### config.mk
export PLATFORM = ihp-sg13g2
export DESIGN_NAME = tx_ctrl_module
export DESIGN_NICKNAME = d
export VERILOG_FILES = /design/src/rtl/tx_ctrl_module_pkg.sv /design/src/rtl/tx_ctrl_module.sv
export SDC_FILE = /design/constraint.sdc
export NUM_CORES = 1
export LEC_CHECK = 0
export BUFFER_PORTS_ARGS = -buffer_cell sg13g2_buf_1
export CORE_ASPECT_RATIO = 0.9
export CORE_MARGIN = 17
export CORE_UTILIZATION = 30
export CTS_CLUSTER_DIAMETER = 200
export DETAILED_ROUTE_END_ITERATION = 8
export PLACE_DENSITY = 0.49
export SETUP_SLACK_MARGIN = 0.1
export SLEW_MARGIN = 10
export SYNTH_ARGS = -nofsm -noshare
export SYNTH_HDL_FRONTEND = slang
export SYNTH_SLANG_ARGS = --single-unit
### constraint.sdc
create_clock -name clk -period 0.95 [get_ports clk]
set_clock_uncertainty 0.05 [all_clocks]
set_input_delay 0.19 -clock clk [delete_from_list [all_inputs] [get_ports clk]]
set_output_delay 0.19 -clock clk [all_outputs]
set_load 0.03 [all_outputs]
### src/rtl/tx_ctrl_module_pkg.sv
// Shared definitions for the UART transmit controller: parity encodings,
// frame FSM states and the parity helper used when a byte is accepted.
package tx_ctrl_module_pkg;

    localparam int unsigned ParityNone = 0;
    localparam int unsigned ParityOdd  = 1;
    localparam int unsigned ParityEven = 2;

    typedef enum logic [2:0] {
        StIdle      = 3'd0,
        StWaitStart = 3'd1,
        StStart     = 3'd2,
        StData      = 3'd3,
        StParity    = 3'd4,
        StStop      = 3'd5
    } tx_state_e;

    // Unused upper bits are zero, so they never disturb the reduction.
    function automatic logic parity_bit(input logic [7:0] data, input int unsigned mode);
        return (mode == ParityOdd) ? ~^data : ^data;
    endfunction

endpackage

### src/rtl/tx_ctrl_module.sv
// UART transmit controller: accepts a byte over valid/ready, requests bit timing
// from the baud generator and serialises start, data, parity and stop bits.
module tx_ctrl_module
    import tx_ctrl_module_pkg::*;
#(
    parameter int unsigned DATA_BITS   = 8,
    parameter int unsigned PARITY_MODE = 0,
    parameter int unsigned STOP_BITS   = 1
) (
    input  logic                 clk,
    input  logic                 rst_n,
    input  logic                 tx_valid,
    output logic                 tx_ready,
    input  logic [DATA_BITS-1:0] tx_data,
    input  logic                 tx_bps_clk,
    output logic                 tx_count_sig,
    output logic                 tx_pin,
    output logic                 tx_done
);

    if (DATA_BITS < 5 || DATA_BITS > 8 || PARITY_MODE > 2 || STOP_BITS < 1 || STOP_BITS > 2)
    begin : g_bad_params
        $error("tx_ctrl_module: illegal parameter combination");
    end

    localparam logic [2:0] LastIdx   = 3'(DATA_BITS - 1);
    localparam logic       LastStop  = 1'(STOP_BITS - 1);
    localparam logic       HasParity = (PARITY_MODE != ParityNone);

    tx_state_e            state_q, state_d;
    logic [DATA_BITS-1:0] sr_q, sr_d;
    logic                 par_q, par_d;
    logic [2:0]           idx_q, idx_d;
    logic                 stop_q, stop_d;
    logic                 pin_q, pin_d;
    logic                 cnt_q, cnt_d;
    logic                 done_q, done_d;

    always_comb begin
        state_d = state_q;
        sr_d    = sr_q;
        par_d   = par_q;
        idx_d   = idx_q;
        stop_d  = stop_q;
        pin_d   = pin_q;
        cnt_d   = cnt_q;
        done_d  = 1'b0;

        unique case (state_q)
            StIdle: begin
                if (tx_valid) begin
                    sr_d    = tx_data;
                    par_d   = parity_bit(8'(tx_data), PARITY_MODE);
                    cnt_d   = 1'b1;
                    state_d = StWaitStart;
                end
            end
            StWaitStart: begin
                if (tx_bps_clk) begin
                    pin_d   = 1'b0;
                    state_d = StStart;
                end
            end
            StStart: begin
                if (tx_bps_clk) begin
                    pin_d   = sr_q[0];
                    sr_d    = sr_q >> 1;
                    idx_d   = 3'd0;
                    state_d = StData;
                end
            end
            StData: begin
                if (tx_bps_clk) begin
                    if (idx_q == LastIdx) begin
                        if (HasParity) begin
                            pin_d   = par_q;
                            state_d = StParity;
                        end else begin
                            pin_d   = 1'b1;
                            stop_d  = 1'b0;
                            state_d = StStop;
                        end
                    end else begin
                        // sr_q[0] already holds the next bit after the shift on entry.
                        pin_d = sr_q[0];
                        sr_d  = sr_q >> 1;
                        idx_d = (idx_q == 3'd7) ? idx_q : idx_q + 3'd1;
                    end
                end
            end
            StParity: begin
                if (tx_bps_clk) begin
                    pin_d   = 1'b1;
                    stop_d  = 1'b0;
                    state_d = StStop;
                end
            end
            StStop: begin
                if (tx_bps_clk) begin
                    if (stop_q == LastStop) begin
                        cnt_d   = 1'b0;
                        done_d  = 1'b1;
                        state_d = StIdle;
                    end else begin
                        stop_d = 1'b1;
                    end
                end
            end
            default: begin
                pin_d   = 1'b1;
                cnt_d   = 1'b0;
                state_d = StIdle;
            end
        endcase
    end

    always_ff @(posedge clk or negedge rst_n) begin
        if (!rst_n) begin
            state_q <= StIdle;
            sr_q    <= '0;
            par_q   <= 1'b0;
            idx_q   <= 3'd0;
            stop_q  <= 1'b0;
            pin_q   <= 1'b1;
            cnt_q   <= 1'b0;
            done_q  <= 1'b0;
        end else begin
            state_q <= state_d;
            sr_q    <= sr_d;
            par_q   <= par_d;
            idx_q   <= idx_d;
            stop_q  <= stop_d;
            pin_q   <= pin_d;
            cnt_q   <= cnt_d;
            done_q  <= done_d;
        end
    end

    assign tx_ready     = (state_q == StIdle);
    assign tx_count_sig = cnt_q;
    assign tx_pin       = pin_q;
    assign tx_done      = done_q;

endmodule

==> out/metrics.csv, run 1 <==
stage,metric,value,unit
clock_tree,h-tree-depth,2,
timing,setup_viol,0,
die,core,0.00487,mm^2
detailed_routing,route.detailed.drc,0,
yosys,synthCells,84,
detailed_routing,routed_wl,2900,um
timing,fin_ws,7.95,ps
placed_design,dpl.cell_count,116,
timing,rsz0062_at_grt,true,
power,p_leak,185,nW
clock_tree,worst_setup_hold_path_clk_slew,40,ps
yosys,synth_ff_type,dfrbpq_1,
clock_tree,clockBufferDepth,2,
die,die_w,110,um
timing,slew_violations,0,
power,ir_drop,7.63,mV
yosys,ys_warn_count,1,
yosys,synth.area.mux_share,0.162,
power,powerDensity,1370,mW/mm^2
yosys,synth-seq-cells,17,
clock_tree,cts_sinks,17,
yosys,synth_top_area_frac,0.530,
clock_tree,cts_buffers,5,
final_layout,area_growth,32.9,%
timing,max_slew_margin,0.912,
die,die_y,103,um
detailed_routing,drtIter0Drc,51,
final_layout,finalNonFillerCells,134,
worst_setup_path,worstSetupEndpointType,primary output,
outcome,status,"finished, final reports clean",
yosys,yosys.area.top_type,dfrbpq_1,
timing,period_minus_slack,942,ps
worst_setup_path,crit_fanout,6,
placed_design,hpwlAfterDp,2070,um
final_layout,antenna_cells,0,
placed_design,dpl_worst_slack,-30.9,ps
die,tapCellCount,0,
yosys,synth_comb_area_leader,simple AND/OR/NAND/NOR gates,
yosys,yosysUniqueCellTypes,22,
yosys,synth_simple_gate_area_frac,0.169,
die,die_area,0.0113,mm^2
clock_tree,cts_tree,built,
worst_setup_path,cp.required,710,ps
detailed_routing,via_per_inst,5.63,
placed_design,port_buffers,15,
clock_tree,cts_root_buf,buf_4,
global_route,antenna_found_initial,0,
yosys,synth_compound_area_frac,0.0866,
global_route,grt_pass1_wl,4770,um
global_route,grt_max_degree,9,
global_route,gr-total-overflow,0,
timing,hold_violations,0,
die,num_rows,17,
timing,fanout_violations,0,
yosys,synth_nets,96,
hold_path,hold_class,in -> reg,
timing,worst_pin_slew,219,ps
detailed_routing,detail_route.wl_per_cell,21.6,um
yosys,yosysMostFrequentCell,dfrbpq_1,
global_route,grt_pass1_vias,820,
detailed_routing,vias,754,
yosys,synth_area_leaders,"dfrbpq_1 (53%), mux2_1 (16%), a21oi_1 (3.5%)",
yosys,synth.avg_cell_area,18.7,um^2
placed_design,globalplace.congestion,0.436,
final_layout,drive_gt1_frac,0.201,
yosys,synth-xor-area-share,0.00924,
global_route,grt.total_usage,0.0392,
worst_setup_path,critPathArrivalTime,700,ps
yosys,synth.cell_area,0.00157,mm^2
detailed_routing,antenna_left,0,
die,start_util,0.322,
worst_setup_path,start_kind,register,
detailed_routing,dr.pass1.iters,4,
worst_setup_path,worstSetupPathType,reg -> out,
yosys,synthTopCellsByCount,"dfrbpq_1 (17), mux2_1 (14), a21oi_1 (6), nand2_1 (6)",
yosys,synth-seq-area-share,0.530,
final_layout,nNetsFinal,145,
timing,fmax,1.06,GHz
job,drv_cap,0,
timing,fin_crit_sh,0.992,
die,io_pins,16,
clock_tree,insertion_delay,180,ps
-- path summary, 6_finish.rpt --
check                            from        to  slack, ps  depth (start not counted)
min reg2reg                    tx_pin    tx_pin        240                          2
min in group asynchronous       rst_n   tx_done        190                          1
max reg2reg                state_q[1]   sr_q[3]          8                          5
max in group asynchronous       rst_n   sr_q[0]        360                          2
max                        state_q[1]  tx_ready          8                          3
min                        tx_data[7]   sr_q[7]        140                          3
-- worst max-delay path, stage by stage (launching register included) --
cell and delay, ps:
dfrbpq_2 190, buf_2 110, nor3_2 110, buf_8 110
-- flip-flops by register name, summed over array words and instances (netlist names) --
register	cells
idx_q	3
sr_q	8
tx_count_sig	1
tx_pin	1
tx_done	1
state_q	3
-- logic make-up after synthesis --
logic type	after synthesis
AO/OA/AOI/OAI	14
XOR/XNOR	1
buffers and inverters	8
flip-flops	17
multiplexers	14
AND/OR/NAND/NOR	30
-- power breakdown --
part	switching [W]	total (W)	internal, W
logic	0.000465	0.00107	0.000604
registers	0.0000901	0.00143	0.00134
clock network	0.000168	0.000371	0.000202
total	0.000723	0.00287	0.00215
-- area by class of cell --
type,instances,area (um^2)
clock inverter,3,16.3
inverter,5,27.2
timing repair buffer,45,435
clock buffer,5,72.6
multi-input combinational,59,699
fill,310,2790
sequential,17,838
-- metrics by stage --
step | utilization | total power [W] | instance area (um^2) | hold slack, ps | TNS, ps
after global routing | 0.429 | 0.00305 | 2090 | 160 | -388
after global placement | 0.369 | 0.00226 | 1800 | 229 | -81.2
final | 0.429 | 0.00287 | 2090 | 143 | 0
after detailed placement | 0.369 | 0.00226 | 1800 | 236 | -187
after CTS | 0.413 | 0.00277 | 2010 | 143 | 0
after floorplan | - | 0.00205 | 1570 | 216 | 0
-- per-layer routing --
layer,share of wire,wire (um),track usage
Metal3,0.39,1130,0.0585
Metal5,0,0,0
Metal2,0.61,1760,0.104
Metal4,0.0024,7,0
-- cells in the final DEF, fill, tap and decap left out --
master    count
dfrbpq_2      3
nand2_1       4
nand3_1       4
buf_2         3
nor2_1        5
a22oi_1       2
nand4_1       2
nor3_1        2
a21oi_2       1
a21oi_1       5
o21ai_1       5
inv_1         8
buf_4         8
xor2_1        1
and3_1        1
nor2b_1       2
nand2b_1      1
nor2b_2       1
and2_2        1
or2_1         1
and2_1        1
a221oi_1      1
buf_8         5
nand2_2       3
nor3_2        2
buf_1        34
mux2_1       14
dfrbpq_1     14
-- what timing repair did --
action,in CTS,in global routing
setup endpoints to repair,16,17
setup buffers,6,4
pin swaps,7,8
gates resized for setup,10,7
endpoints found under the hold margin,0,0
hold buffers,0,0
Note: power is estimated with default switching activity, not from simulation.
==> run 2: changes to the inputs <==
--- a/config.mk
+++ b/config.mk
@@ -5,11 +5,12 @@
 export SDC_FILE = /design/constraint.sdc
 export NUM_CORES = 1
 export LEC_CHECK = 0
-export BUFFER_PORTS_ARGS = -buffer_cell sg13g2_buf_1
+export BUFFER_PORTS_ARGS = -buffer_cell sg13g2_buf_2
 export CORE_ASPECT_RATIO = 0.9
 export CORE_MARGIN = 17
 export CORE_UTILIZATION = 30
 export CTS_CLUSTER_DIAMETER = 200
+export CTS_CLUSTER_SIZE = 8
 export DETAILED_ROUTE_END_ITERATION = 8
 export PLACE_DENSITY = 0.49
 export SETUP_SLACK_MARGIN = 0.1
==> out/metrics.csv, run 2 (synthesized netlist as in run 1, its figures left out) <==
stage,metric,value,unit,change
outcome,status,"finished, final reports clean",,
timing,fanout_violations,0,,unchanged
job,drv_cap,0,,unchanged
die,core,0.00487,mm^2,unchanged
clock_tree,cts_tree,built,,
die,start_util,0.322,,unchanged
worst_setup_path,crit_fanout,7,,+1
clock_tree,cts_buffers,5,,unchanged
detailed_routing,antenna_left,0,,unchanged
worst_setup_path,r2r_slack,7,ps,about the same
global_route,grt.total_usage,0.0371,,-0.00218
power,p_sw,0.000706,W,-2.4%
worst_setup_path,critPathArrivalTime,960,ps,+260 ps
worst_setup_path,crit_cells,4,,+1
placed_design,globalplace.congestion,0.436,,unchanged
timing,period_minus_slack,943,ps,+0.969 ps
worst_setup_path,crit_chain,"nor2b_2, nand3_1, nand2_2, mux2_1",,
die,tapCellCount,0,,unchanged
timing,worst_pin_slew,147,ps,-72.5 ps
placed_design,port_buffers,15,,unchanged
die,num_rows,17,,unchanged
power,p_int,0.00209,W,-2.5%
clock_tree,worst_setup_hold_path_clk_slew,40,ps,about the same
detailed_routing,drtIter0Drc,29,,-43%
timing,fin_crit_sh,0.993,,+0.00102
power,power_frac_seq,0.511,,+0.013
worst_setup_path,rr_startpoint,state_q[1],,
global_route,grt_pass1_wl,4450,um,-6.7%
clock_tree,cts_sinks,17,,unchanged
worst_setup_path,crit_buf_inv,0,,-2
power,switching_share,0.252,,about the same
die,io_pins,16,,unchanged
timing,max_slew_margin,0.941,,+0.0289
final_layout,top_regs,"sr_q x8, idx_q x3, state_q x3",,
final_layout,largest_reg_flops,8,,unchanged
power,powerDensity,1370,mW/mm^2,about the same
timing,hold_slack,126,ps,-17.1 ps
detailed_routing,route.detailed.drc,0,,unchanged
placed_design,dpl.cell_count,113,,-2.6%
detailed_routing,vias,695,,-7.8%
placed_design,hpwlAfterDp,2120,um,+2.2%
hold_path,hold_class,in -> async,,
worst_setup_path,cp_top_family,simple AND/OR/NAND/NOR gates,,
final_layout,mostFrequentLayoutCell,buf_2,,
worst_setup_path,worstSetupEndpointType,register,,
timing,slew_violations,0,,unchanged
worst_setup_path,reg2regPathDepth,4,,-1
final_layout,fin_util,0.418,,-0.0108
clock_tree,cts_root_buf,buf_4,,
final_layout,layout_common_cells,"buf_2 (20), buf_1 (15), mux2_1 (14), dfrbpq_1 (14), inv_1 (8)",,
worst_setup_path,startpoint,state_q[1],,
timing,setup_viol,0,,unchanged
final_layout,finalNonFillerCells,129,,-3.7%
clock_tree,insertion_delay,190,ps,about the same
final_layout,nNetsFinal,140,,-3.4%
final_layout,drive_gt1_frac,0.310,,+0.109
power,p_leak,189,nW,+2.3%
power,combPwrFrac,0.353,,-0.020
worst_setup_path,cp.required,970,ps,+260 ps
die,die_y,103,um,unchanged
global_route,gr-total-overflow,0,,unchanged
global_route,grt_pass1_vias,728,,-11%
worst_setup_path,start_kind,register,,
die,die_w,110,um,unchanged
final_layout,area_growth,29.6,%,
clock_tree,clockBufferDepth,2,,unchanged
timing,rsz0062_at_grt,true,,
final_layout,antenna_cells,0,,unchanged
timing,fmax,1.06,GHz,-0.10%
detailed_routing,via_per_inst,5.39,,-4.3%
die,die_area,0.0113,mm^2,unchanged
global_route,grt_max_degree,9,,unchanged
power,power_frac_clock,0.136,,+0.007
worst_setup_path,worstSetupPathType,reg -> reg,,
worst_setup_path,cp_slowest_stage_delay,210,ps,+20 ps
clock_tree,h-tree-depth,2,,unchanged
power,ir_drop,8.23,mV,+7.9%
detailed_routing,routed_wl,2820,um,-2.9%
final_layout,regMostFlops,sr_q,,
worst_setup_path,cp_slowest_cell,dfrbpq_2,,
timing,hold_violations,0,,unchanged
detailed_routing,dr.pass1.iters,4,,unchanged
global_route,antenna_found_initial,0,,unchanged
detailed_routing,detail_route.wl_per_cell,21.8,um,+0.83%
==> run 2: cell types whose count changed in the layout (fill, tap and decap cells not counted), sizes merged <==
cell	before	now
buf	50	45
==> run 2: path summary, 6_finish.rpt <==
check / end
worst max-delay path: sr_q[5]
worst min-delay path: tx_count_sig
min in group clk: sr_q[7]
worst max register to register: sr_q[5]
worst min register to register: tx_pin
max in group asynchronous: sr_q[3]
==> run 2: layout make-up <==
cell class / count / area [um^2]
sequential: 17 / 838
fill: 302 / 2840
multi-input combinational: 59 / 691
clock buffer: 5 / 72.6
clock inverter: 3 / 16.3
timing repair buffer: 40 / 390
inverter: 5 / 27.2
==> run 2: power groups by stage <==
stage | clock, W | sequential (W) | combinational, W
floorplan | 0 | 0.00145 | 0.000605
global placement | 0 | 0.00143 | 0.000831
detailed placement | 0 | 0.00143 | 0.000849
CTS | 0.000396 | 0.00143 | 0.000951
global route | 0.000427 | 0.00145 | 0.00108
finish | 0.000380 | 0.00143 | 0.000988
==> run 2: repair_timing <==
action	4_1_cts	5_1_grt
setup buffers	4	4
pin swaps	4	4
hold buffers	0	0
gates resized for setup	12	2
gates cloned	0	0
endpoints found under the setup margin	16	17
==> run 2: routing by layer <==
layer / up-vias / wire length (um) / GRT usage / share of wire
Metal1: 397 / - / - / -
Metal2: 289 / 1690 / 0.101 / 0.60
Metal3: 9 / 1100 / 0.0538 / 0.39
Metal4: 0 / 34 / 0 / 0.012
Metal5: - / 0 / 0 / 0
==> run 2: through the flow <==
| step | worst slack [ps] | TNS [ps] | total power, W | cell area [um^2] |
|---|---|---|---|---|
| floorplan | 38.1 | 0 | 0.00205 | 1570 |
| global placement | -7.53 | -44.1 | 0.00227 | 1810 |
| detailed placement | -4.71 | -22.6 | 0.00228 | 1810 |
| CTS | 3.23 | 0 | 0.00278 | 1990 |
| global route | -82.5 | -662 | 0.00296 | 2040 |
| finish | 6.98 | 0 | 0.00280 | 2040 |
==> run 3: changes to the inputs <==
--- a/config.mk
+++ b/config.mk
@@ -12,7 +12,7 @@
 export CTS_CLUSTER_DIAMETER = 200
 export CTS_CLUSTER_SIZE = 8
 export DETAILED_ROUTE_END_ITERATION = 8
-export PLACE_DENSITY = 0.49
+export PLACE_DENSITY = 0.47
 export SETUP_SLACK_MARGIN = 0.1
 export SLEW_MARGIN = 10
 export SYNTH_ARGS = -nofsm -noshare
==> constraint.sdc (replaced) <==
create_clock -name clk -period 1.02 [get_ports clk]
set_clock_uncertainty 0.05 [all_clocks]
set_input_delay 0.204 -clock clk [delete_from_list [all_inputs] [get_ports clk]]
set_output_delay 0.204 -clock clk [all_outputs]
set_load 0.03 [all_outputs]
==> out/metrics.csv, run 3 (synthesized netlist as in run 1, its figures left out) <==
stage,metric,value,unit,change
outcome,status,"finished, final reports clean",,
timing,rsz0062_at_grt,true,,
die,die_w,110,um,unchanged
worst_setup_path,r2r_slack,60,ps,+60 ps
placed_design,dpl.cell_count,112,,-0.88%
clock_tree,cts_root_buf,buf_4,,
final_layout,antenna_cells,0,,unchanged
clock_tree,cts_tree,built,,
worst_setup_path,start_kind,register,,
timing,slew_violations,0,,unchanged
global_route,gr-total-overflow,0,,unchanged
placed_design,hpwlAfterDp,2020,um,-4.5%
detailed_routing,wl_metal4,17,um,-50%
worst_setup_path,worstSetupEndpointType,register,,
clock_tree,clockBufferDepth,2,,unchanged
timing,period_minus_slack,956,ps,+12.8 ps
detailed_routing,dr.pass1.iters,4,,unchanged
timing,max_slew_margin,0.942,,about the same
timing,worst_pin_slew,146,ps,-1.09 ps
timing,setup_viol,0,,unchanged
power,p_leak,187,nW,-1.1%
detailed_routing,route.detailed.drc,0,,unchanged
final_layout,layout_common_cells,"buf_2 (17), mux2_1 (14), dfrbpq_1 (14), buf_1 (14), inv_1 (8)",,
final_layout,largest_reg_flops,8,,unchanged
placed_design,dpl_worst_slack,19.2,ps,+23.9 ps
power,ir_drop,16.6,mV,+100%
die,die_area,0.0113,mm^2,unchanged
worst_setup_path,cp_slowest_stage_delay,210,ps,about the same
die,num_rows,17,,unchanged
worst_setup_path,critPathArrivalTime,970,ps,about the same
final_layout,area_growth,29.8,%,
detailed_routing,vias,696,,+0.14%
detailed_routing,wl_metal3,1070,um,-2.3%
global_route,grt.total_usage,0.0356,,-0.00145
detailed_routing,routed_wl,2650,um,-5.8%
power,power_frac_clock,0.137,,about the same
final_layout,top_regs,"sr_q x8, idx_q x3, state_q x3",,
timing,fanout_violations,0,,unchanged
timing,fmax,1.05,GHz,-1.3%
final_layout,mostFrequentLayoutCell,buf_2,,
power,p_sw,0.000638,W,-9.6%
global_route,grt_pass1_wl,4260,um,-4.2%
hold_path,hold_class,in -> reg,,
timing,hold_violations,0,,unchanged
worst_setup_path,cp.required,1040,ps,+70 ps
detailed_routing,wl_metal2,1560,um,-7.2%
placed_design,port_buffers,15,,unchanged
detailed_routing,drtIter0Drc,36,,+24%
detailed_routing,via_per_inst,5.48,,+1.7%
global_route,grt_max_degree,9,,unchanged
die,die_y,103,um,unchanged
worst_setup_path,crit_chain,"buf_1, nor2b_1, nand2_1, nand2_2, buf_8, mux2_1",,
job,drv_cap,0,,unchanged
die,tapCellCount,0,,unchanged
final_layout,fin_area,0.00204,mm^2,+0.18%
power,p_int,0.00195,W,-6.9%
die,core,0.00487,mm^2,unchanged
final_layout,n_fill_cell,310,,+2.6%
worst_setup_path,crit_fanout,7,,unchanged
clock_tree,h-tree-depth,2,,unchanged
power,powerDensity,1270,mW/mm^2,-7.7%
power,combPwrFrac,0.349,,-0.004
detailed_routing,antenna_left,0,,unchanged
final_layout,regMostFlops,sr_q,,
power,power_frac_seq,0.514,,+0.003
worst_setup_path,cp_slowest_cell,dfrbpq_2,,
clock_tree,insertion_delay,180,ps,about the same
global_route,antenna_found_initial,0,,unchanged
timing,fin_setup_tns,0,ps,unchanged
worst_setup_path,worstSetupPathType,reg -> reg,,
die,io_pins,16,,unchanged
global_route,grt_pass1_vias,727,,-0.14%
final_layout,drive_gt1_frac,0.291,,-0.0187
clock_tree,worst_setup_hold_path_clk_slew,40,ps,about the same
power,switching_share,0.246,,-0.00562
clock_tree,cts_sinks,17,,unchanged
timing,hold_slack,150,ps,+24.5 ps
timing,fin_crit_sh,0.937,,-0.0556
final_layout,finalNonFillerCells,127,,-1.6%
placed_design,globalplace.congestion,0.447,,+2.5%
placed_design,placed_area,0.00179,mm^2,-1.1%
final_layout,nNetsFinal,138,,-1.4%
detailed_routing,detail_route.wl_per_cell,20.9,um,-4.3%
timing,fin_ws,64.2,ps,+57.2 ps
die,start_util,0.322,,unchanged
clock_tree,cts_buffers,5,,unchanged
-- run 3: path summary, 6_finish.rpt --
check / startpoint / endpoint / cells after the start
max: state_q[0] / sr_q[0] / 6
min: tx_data[7] / sr_q[7] / 3
max reg2reg: state_q[0] / sr_q[0] / 6
min reg2reg: tx_pin / tx_pin / 2
max in group asynchronous: rst_n / tx_count_sig / 2
min in group asynchronous: rst_n / state_q[1] / 1
-- run 3: power groups by stage --
stage	Combinational, W	Clock, W	Sequential, W
after floorplan	0.000562	0	0.00135
after global placement	0.000756	0	0.00134
after detailed placement	0.000763	0	0.00134
after CTS	0.000838	0.000361	0.00134
after global routing	0.000989	0.000390	0.00135
final	0.000903	0.000355	0.00133
-- run 3: area by class of cell --
type	count	area [um^2]	area share
Sequential cell	17	838	0.411
Multi-Input combinational cell	59	682	0.335
Timing Repair Buffer	38	403	0.198
Clock buffer	5	72.6	0.0356
Inverter	5	27.2	0.0133
Clock inverter	3	16.3	0.00801
-- run 3: timing repair --
| action | 4_1_cts | 5_1_grt |
|---|---|---|
| setup endpoints to repair | 11 | 16 |
| endpoints found under the hold margin | 0 | 0 |
| pin swaps | 4 | 6 |
| setup buffers | 4 | 3 |
| gates resized for setup | 10 | 7 |
| hold buffers | 0 | 0 |
-- run 3: critical path: cells and delay by family (launching register included) --
family | cells | cell delay (ps)
AND/OR/NAND/NOR | 3 | 270
buffers and inverters | 2 | 170
flip-flops | 1 | 210
multiplexers | 1 | 150
-- run 3: per-stage QoR --
stage	util	total power (W)
3_5_place_dp	0.367	0.00210
3_3_place_gp	0.367	0.00209
2_1_floorplan	-	0.00191
4_1_cts	0.405	0.00254
6_report	0.418	0.00259
5_1_grt	0.418	0.00273
-- run 3: layer usage --
| metal | vias up | global-route usage | share of wire |
|---|---|---|---|
| Metal3 | 8 | 0.0516 | 0.40 |
| Metal1 | 393 | - | - |
| Metal2 | 295 | 0.0967 | 0.59 |
| Metal5 | - | 0 | 0 |
| Metal4 | 0 | 0 | 0.0064 |
